File: config.mk
export PLATFORM = ihp-sg13g2
export DESIGN_NAME = intr_vec_sequencer
export DESIGN_NICKNAME = d
export VERILOG_FILES = /design/src/rtl/intr_pkg.sv /design/src/rtl/sat_counter8.sv /design/src/rtl/intr_vec_sequencer.sv
export SDC_FILE = /design/constraint.sdc
export NUM_CORES = 1
export LEC_CHECK = 0
export BUFFER_PORTS_ARGS = -buffer_cell sg13g2_buf_2
export CELL_PAD_IN_SITES_DETAIL_PLACEMENT = 0
export CELL_PAD_IN_SITES_GLOBAL_PLACEMENT = 2
export CORE_UTILIZATION = 35
export DETAILED_ROUTE_END_ITERATION = 16
export PLACE_DENSITY_LB_ADDON = 0.2
export SLEW_MARGIN = 40
export SYNTH_ARGS = -nofsm -noshare
export SYNTH_HDL_FRONTEND = slang
export SYNTH_SLANG_ARGS = --single-unit
export TNS_END_PERCENT = 1
File: constraint.sdc
create_clock -name CLK -period 2.3 [get_ports CLK]
set_clock_uncertainty 0.1 [all_clocks]
set_input_delay 0.23 -clock CLK [delete_from_list [all_inputs] [get_ports CLK]]
set_output_delay 0.23 -clock CLK [all_outputs]
set_load 0.005 [all_outputs]
File: src/rtl/intr_pkg.sv
// rtl/intr_pkg.sv - shared types and constants for the interrupt vector sequencer
package intr_pkg;

  // Service FSM states
  typedef enum logic [1:0] {
    WAIT    = 2'd0,
    PRESENT = 2'd1,
    CLEAR   = 2'd2
  } state_t;

  // Default base vector number added to the encoder code
  localparam logic [7:0] VEC_BASE_DFLT = 8'h20;

  // Width of the priority encoder code (8 request lines)
  localparam int CODE_W = 3;

endpackage

File: src/rtl/sat_counter8.sv
// rtl/sat_counter8.sv - 8-bit saturating counter with enable and synchronous clear
module sat_counter8 (
  input  logic       clk,
  input  logic       rst,
  input  logic       clr,
  input  logic       en,
  output logic [7:0] q
);

  // Reset and clear dominate; otherwise count up and stick at 255
  always_ff @(posedge clk) begin
    if (rst || clr) begin
      q <= 8'h00;
    end else if (en && (q != 8'hFF)) begin
      q <= q + 8'h01;
    end
  end

endmodule

File: src/rtl/intr_vec_sequencer.sv
// rtl/intr_vec_sequencer.sv - interrupt vector sequencer; optional ack timeout under INTR_TIMEOUT_EN
module intr_vec_sequencer
  import intr_pkg::*;
#(
  parameter logic [7:0] VEC_BASE    = VEC_BASE_DFLT,
  parameter int         TIMEOUT_CYC = 16
) (
  input  logic              CLK,
  input  logic              RESET,
  input  logic [CODE_W-1:0] A,
  input  logic              IDLE,
  input  logic              ACK,
  output logic              VALID,
  output logic [7:0]        VEC,
  output logic [7:0]        CLR,
  output logic [7:0]        SVC_CNT,
  output logic              TOUT
);

  state_t            state;
  state_t            state_nx;
  logic [CODE_W-1:0] code;
  logic              svc_inc;
  logic              tmo_fire;

  // A finished service is exactly a PRESENT->CLEAR transition
  assign svc_inc = (state == PRESENT) && ACK;

`ifdef INTR_TIMEOUT_EN
  localparam logic [7:0] TLAST = 8'(TIMEOUT_CYC - 1);
  logic [7:0] tcnt;

  // Counts cycles spent in PRESENT; restarts on every PRESENT entry
  sat_counter8 u_tmo_cnt (
    .clk (CLK),
    .rst (RESET),
    .clr ((state == WAIT) && !IDLE),
    .en  (state == PRESENT),
    .q   (tcnt)
  );

  // Expiry on the last allowed PRESENT cycle; a same-cycle ACK wins
  assign tmo_fire = (state == PRESENT) && (tcnt == TLAST) && !ACK;
`else
  assign tmo_fire = 1'b0;
`endif

  sat_counter8 u_svc_cnt (
    .clk (CLK),
    .rst (RESET),
    .clr (1'b0),
    .en  (svc_inc),
    .q   (SVC_CNT)
  );

  // Next-state logic; A and IDLE are ignored once a vector is presented
  always_comb begin
    state_nx = state;
    case (state)
      WAIT:    if (!IDLE) state_nx = PRESENT;
      PRESENT: begin
        if (ACK)           state_nx = CLEAR;
        else if (tmo_fire) state_nx = WAIT;
      end
      CLEAR:   state_nx = WAIT;
      default: state_nx = WAIT;
    endcase
  end

  // State, code capture and registered outputs
  always_ff @(posedge CLK) begin
    if (RESET) begin
      state <= WAIT;
      code  <= '0;
      VALID <= 1'b0;
      VEC   <= 8'h00;
      CLR   <= 8'h00;
      TOUT  <= 1'b0;
    end else begin
      state <= state_nx;
      VALID <= (state_nx == PRESENT);
      CLR   <= (state_nx == CLEAR) ? (8'h01 << code) : 8'h00;
      TOUT  <= tmo_fire;
      if ((state == WAIT) && !IDLE) begin
        code <= A;
        VEC  <= VEC_BASE + {5'b00000, A};
      end
    end
  end

endmodule

==> qor.yml, run 1 <==
dieWidth_um: 106.2
vias_per_cell: 4.671
synthCells: 99
endpoint_kind: "flop"
synth-xor-area-share: 0
cts_tree: "built"
overflow: 0
synth_seq_cells: 22
die_y_um: 106.2
antenna_found_initial: 0
irDropWorstVdd_v: 0.001461
worstPathArrival_ns: 1.26
design.die.area_um2: 11290
crit_fanout: 8
p_per_area_nw_per_um2: 326.9
post_drt_wl_per_cell_um: 19.72
synthDistinctLibCells: 21
cp-start-kind: "flop"
hold_violations: 0
yosys_warnings: 1
core_region_area_um2: 4801
status: "finished, final reports clean"
path_clk_slew_ns: 0.05
cts_num_sinks: 22
ioPinCount: 33
drt_pass1_iterations: 4
tap_cells: 0
layout_common_cells: "27 x buf_2, 22 x dfrbpq_1, 22 x tiehi, 16 x nor2_1, 11 x nor3_1"
cts.repair.resized: 0
synth_comb_area_leader: "simple AND/OR/NAND/NOR gates"
dr_wl_metal3_mm: 1.362
power_uw: 728.4
grt_pass1_vias: 772
synth_compound_area_frac: 0.04801
track_usage: 0.04084
rows: 18
htreeDepth: 2
initial_utilization: 0.3700
clk_latency_ns: 0.19
nFillCells: 299
area_growth_pct: 25.43
syn-mean-instance-area_um2: 17.94
crit_required_ns: 2.28
dr.first_iter.drc_count: 36
vias: 710
rsz0062_at_grt: "no"
cts_root_buf: "buf_4"
place_congestion: 0.4918
cts_setup_buffers: 0
synthFlopType: "dfrbpq_1"
diodes: 0
ant_nets: 0
cts_buffers: 5
utilization: 0.4641
dpl.hpwl_mm: 2.377
max-clock-path-buffers: 2
min_path_type: "in -> reg"
wl_metal2_mm: 1.633
drv_fanout: 0
fmax_mhz: 780.9
tightestPinTransition_ns: 0.3421
drive_gt1_frac: 0.2171
setup_violations: 0
dr_wl_metal4_um: 2
grt_start_max_net_pins: 9
nets: 159
period_needed_ns: 1.281
path_class: "reg -> reg"
p_leak_uw: 0.1668
cts_hold_buffers: 0
final_common_cell: "buf_2"
synthSimpleGateAreaFrac: 0.2676
portBuffers: 27
cap_violations: 0
setup_tns_ns: 0
drc: 0
grt_first_pass_wirelength_mm: 4.759
drt_wl_total_mm: 2.998
ys_seq_area_frac: 0.6067
syn_area_um2: 1776
synthMuxAreaShare: 0.02043
post-route-period-util: 0.5567
slew_violations: 0
max_slew_margin: 0.8636
## cell families after synthesis
logic type / count (synthesis)
AO/OA/AOI/OAI: 9
multiplexers: 2
buffers and inverters: 11
other: 2
AND/OR/NAND/NOR: 53
flip-flops: 22
## state kept, by name, summed over array words and instances (netlist names)
signal / flops
u_svc_cnt.q: 8
CLR: 8
VEC: 2
state: 2
code: 2
## critical path, stage by stage, from the launching register on
cell and delay [ns]:
dfrbpq_1 0.21, nand3b_1 0.29, nor4_2 0.31, and4_1 0.22
nor3_1 0.03
## per-stage QoR
step / cells / setup WS (ns) / hold slack, ns / area (um^2)
final: 152 / 1.019 / 0.1072 / 2228
after global routing: 152 / 0.8623 / 0.09536 / 2228
after CTS: 152 / 1.029 / 0.1010 / 2228
after detailed placement: 145 / 0.9566 / 0.1771 / 2145
after global placement: 145 / 1.016 / 0.1793 / 2145
after floorplan: 124 / 1.259 / 0.1450 / 1958
## Yosys cell counts (all sizes together), types with 2 or more instances
cell type	n	area [um^2]
a21oi	8	72.58
nor2	16	116.1
nor4	2	32.66
mux2	2	36.29
inv	4	21.77
buf	7	65.32
nand2b	7	63.50
nand2	8	58.06
and3	2	25.40
and2	2	18.14
dfrbpq	22	1078
and4	2	29.03
nor3	11	99.79
## worst paths after layout
kind,start,end,slack [ns],depth (start not counted)
worst max register to register,state[0]$_SDFF_PP0_,u_svc_cnt.q[6]$_SDFFE_PP0P_,1.02,4
worst min register to register,state[1]$_SDFF_PP0_,state[0]$_SDFF_PP0_,0.18,1
worst max-delay path,state[0]$_SDFF_PP0_,u_svc_cnt.q[6]$_SDFFE_PP0P_,1.02,4
worst min-delay path,A[2],VEC[2]$_SDFFE_PP0P_,0.11,3
## layout make-up
type / count / area (um^2) / share of cell area
Clock inverter: 2 / 10.89 / 0.004886
Sequential cell: 22 / 1078 / 0.4837
Clock buffer: 5 / 72.58 / 0.03257
Timing Repair Buffer: 28 / 252.2 / 0.1132
Tie cell: 27 / 196.0 / 0.08795
Inverter: 4 / 21.77 / 0.009772
Multi-Input combinational cell: 64 / 596.9 / 0.2679
## power by group
group | switching, uW | internal [uW]
clock network | 84.1 | 82.7
logic | 16.8 | 13.5
registers | 4.85 | 526
## per-layer routing
metal / GRT usage / part of all wire / vias to the layer above
Metal1: - / - / 421
Metal2: 0.1020 / 0.54 / 287
Metal3: 0.06561 / 0.45 / 2
Metal4: 0 / 0.00067 / 0
Metal5: 0 / 0 / -
Power figures use the tool's default switching activity.
==> inputs of run 2 (changes only) <==
--- a/config.mk
+++ b/config.mk
@@ -8,7 +8,7 @@
 export BUFFER_PORTS_ARGS = -buffer_cell sg13g2_buf_2
 export CELL_PAD_IN_SITES_DETAIL_PLACEMENT = 0
 export CELL_PAD_IN_SITES_GLOBAL_PLACEMENT = 2
-export CORE_UTILIZATION = 35
+export CORE_UTILIZATION = 32
 export DETAILED_ROUTE_END_ITERATION = 16
 export PLACE_DENSITY_LB_ADDON = 0.2
 export SLEW_MARGIN = 40
==> constraint.sdc (replaced) <==
create_clock -name CLK -period 1.25 [get_ports CLK]
set_clock_uncertainty 0.1 [all_clocks]
set_input_delay 0.125 -clock CLK [delete_from_list [all_inputs] [get_ports CLK]]
set_output_delay 0.125 -clock CLK [all_outputs]
set_load 0.005 [all_outputs]
==> qor.yml, run 2 (synthesis gave the netlist of run 1 again) <==
path_class: "reg -> reg"
cts_num_sinks: 22  # unchanged
antenna_found_initial: 0  # unchanged
tap_cells: 0  # unchanged
cts_tree: "built"
clk_latency_ns: 0.19  # about the same
slew_violations: 0  # unchanged
drt_pass1_iterations: 4  # unchanged
irDropWorstVdd_v: 0.002345  # +60%
crit_required_ns: 1.22  # -1.06 ns
p_per_area_nw_per_um2: 594.9  # +82%
setup_violations: 0  # unchanged
hold_violations: 0  # unchanged
r2r_end: "u_svc_cnt.q[6]$_SDFFE_PP0P_"
track_usage: 0.04048  # -0.0003562
reg2reg_from: "state[0]$_SDFF_PP0_"
core_region_area_um2: 5309  # +11%
dieWidth_um: 109.5  # +3.1%
dr_wl_metal4_um: 21  # +950%
regArea_um2: 1078  # unchanged
post-route-period-util: 0.8979  # +0.3411
drt_wl_total_mm: 3.184  # +6.2%
multi_input_area_um2: 600.6  # +0.61%
dr_wl_metal3_mm: 1.514  # +11%
cap_violations: 0  # unchanged
nets: 162  # +1.9%
grt_pass1_vias: 805  # +4.3%
dr.first_iter.drc_count: 54  # +50%
vias: 778  # +9.6%
post_drt_wl_per_cell_um: 20.54  # +4.1%
htreeDepth: 2  # unchanged
p_leak_uw: 0.1959  # +17%
status: "finished, final reports clean"
rsz0062_at_grt: "no"
reg_top3: "CLR: 8 flops, u_svc_cnt.q: 8 flops"
portBuffers: 27  # unchanged
drc: 0  # unchanged
cp-start-kind: "flop"
setup_tns_ns: 0  # unchanged
drive_gt1_frac: 0.2194  # +0.002250
period_needed_ns: 1.122  # -0.1582 ns
grt_start_max_net_pins: 9  # unchanged
endpoint_kind: "flop"
wl_metal2_mm: 1.648  # +0.92%
rows: 19  # +1
design.die.area_um2: 11990  # +6.2%
holdPathStages: 3  # unchanged
placed_area_um2: 2152  # +0.34%
max_slew_margin: 0.8508  # -0.01280
whs_endpoint: "code[1]$_SDFFE_PP0P_"
overflow: 0  # unchanged
final_common_cell: "buf_2"
min_path_type: "in -> reg"
fin_area_um2: 2272  # +2.0%
die_y_um: 109.5  # +3.1%
ioPinCount: 33  # unchanged
cts_root_buf: "buf_4"
vias_per_cell: 5.019  # +7.5%
initial_utilization: 0.3346  # -0.03541
max-clock-path-buffers: 2  # unchanged
worstPathArrival_ns: 1.09  # -0.17 ns
area_growth_pct: 27.89
crit_fanout: 5  # -3
path_clk_slew_ns: 0.04  # about the same
place_congestion: 0.5034  # +2.4%
ant_nets: 0  # unchanged
grt_first_pass_wirelength_mm: 5.112  # +7.4%
dpl.hpwl_mm: 2.494  # +4.9%
r2r_cells: 4  # unchanged
tightestPinTransition_ns: 0.3742  # +0.03210 ns
nFillCells: 338  # +13%
cts_buffers: 5  # unchanged
r2r_slack_ns: 0.13  # -0.89 ns
hp-start: "A[1]"
layout_common_cells: "27 x buf_2, 22 x dfrbpq_1, 22 x tiehi, 15 x nor2_1, 11 x nor3_1"
diodes: 0  # unchanged
fmax_mhz: 891.0  # +14%
drv_fanout: 0  # unchanged
-- run 2: cell type report --
type | count | area share
inverter | 4 | 0.009585
sequential | 22 | 0.4744
clock inverter | 2 | 0.004792
timing repair buffer | 31 | 0.1286
tie | 27 | 0.08626
clock buffer | 5 | 0.03195
multi-input combinational | 64 | 0.2644
-- run 2: worst max-delay path by stage --
stage,from,endpoint
after floorplan,state[0]$_SDFF_PP0_,u_svc_cnt.q[6]$_SDFFE_PP0P_
after global placement,state[0]$_SDFF_PP0_,u_svc_cnt.q[6]$_SDFFE_PP0P_
after detailed placement,state[0]$_SDFF_PP0_,u_svc_cnt.q[6]$_SDFFE_PP0P_
after CTS,state[0]$_SDFF_PP0_,u_svc_cnt.q[6]$_SDFFE_PP0P_
after global routing,state[0]$_SDFF_PP0_,u_svc_cnt.q[3]$_SDFFE_PP0P_
final,state[0]$_SDFF_PP0_,u_svc_cnt.q[6]$_SDFFE_PP0P_
-- run 2: critical path: stages (launching register included) --
cell      delay (ns)
dfrbpq_1        0.22
nand3b_1        0.21
nor4_2          0.24
and4_1          0.21
nor3_1          0.03
-- run 2: through the flow --
stage          setup slack, ns  total power (uW)  hold WS (ns)    util  cells
3_3_place_gp            0.1918              1045        0.1547  0.4053    146
4_1_cts                 0.1241              1368      0.002537  0.4272    155
2_1_floorplan           0.2268              1025       0.08372       -    124
3_5_place_dp            0.1388              1046        0.1639  0.4053    146
6_report                0.1277              1352      0.005863  0.4279    155
5_1_grt                0.03438              1409      0.006259  0.4279    155
-- run 2: report_power, final --
| part | internal [uW] | switching (uW) |
|---|---|---|
| Clock | 152 | 161 |
| Sequential | 968 | 9.34 |
| Combinational | 28.7 | 32.0 |
| Total | 1150 | 202 |
-- run 2: layer usage --
layer / global-route usage / share of wire
Metal2: 0.1005 / 0.52
Metal4: 0 / 0.0066
Metal3: 0.06595 / 0.48
Metal5: 0 / 0
-- run 2: what timing repair did --
action,in CTS,in global routing
setup buffers,0,0
setup endpoints to repair,0,1
gates resized for setup,0,1
hold endpoints to repair,2,0
hold buffers,2,0
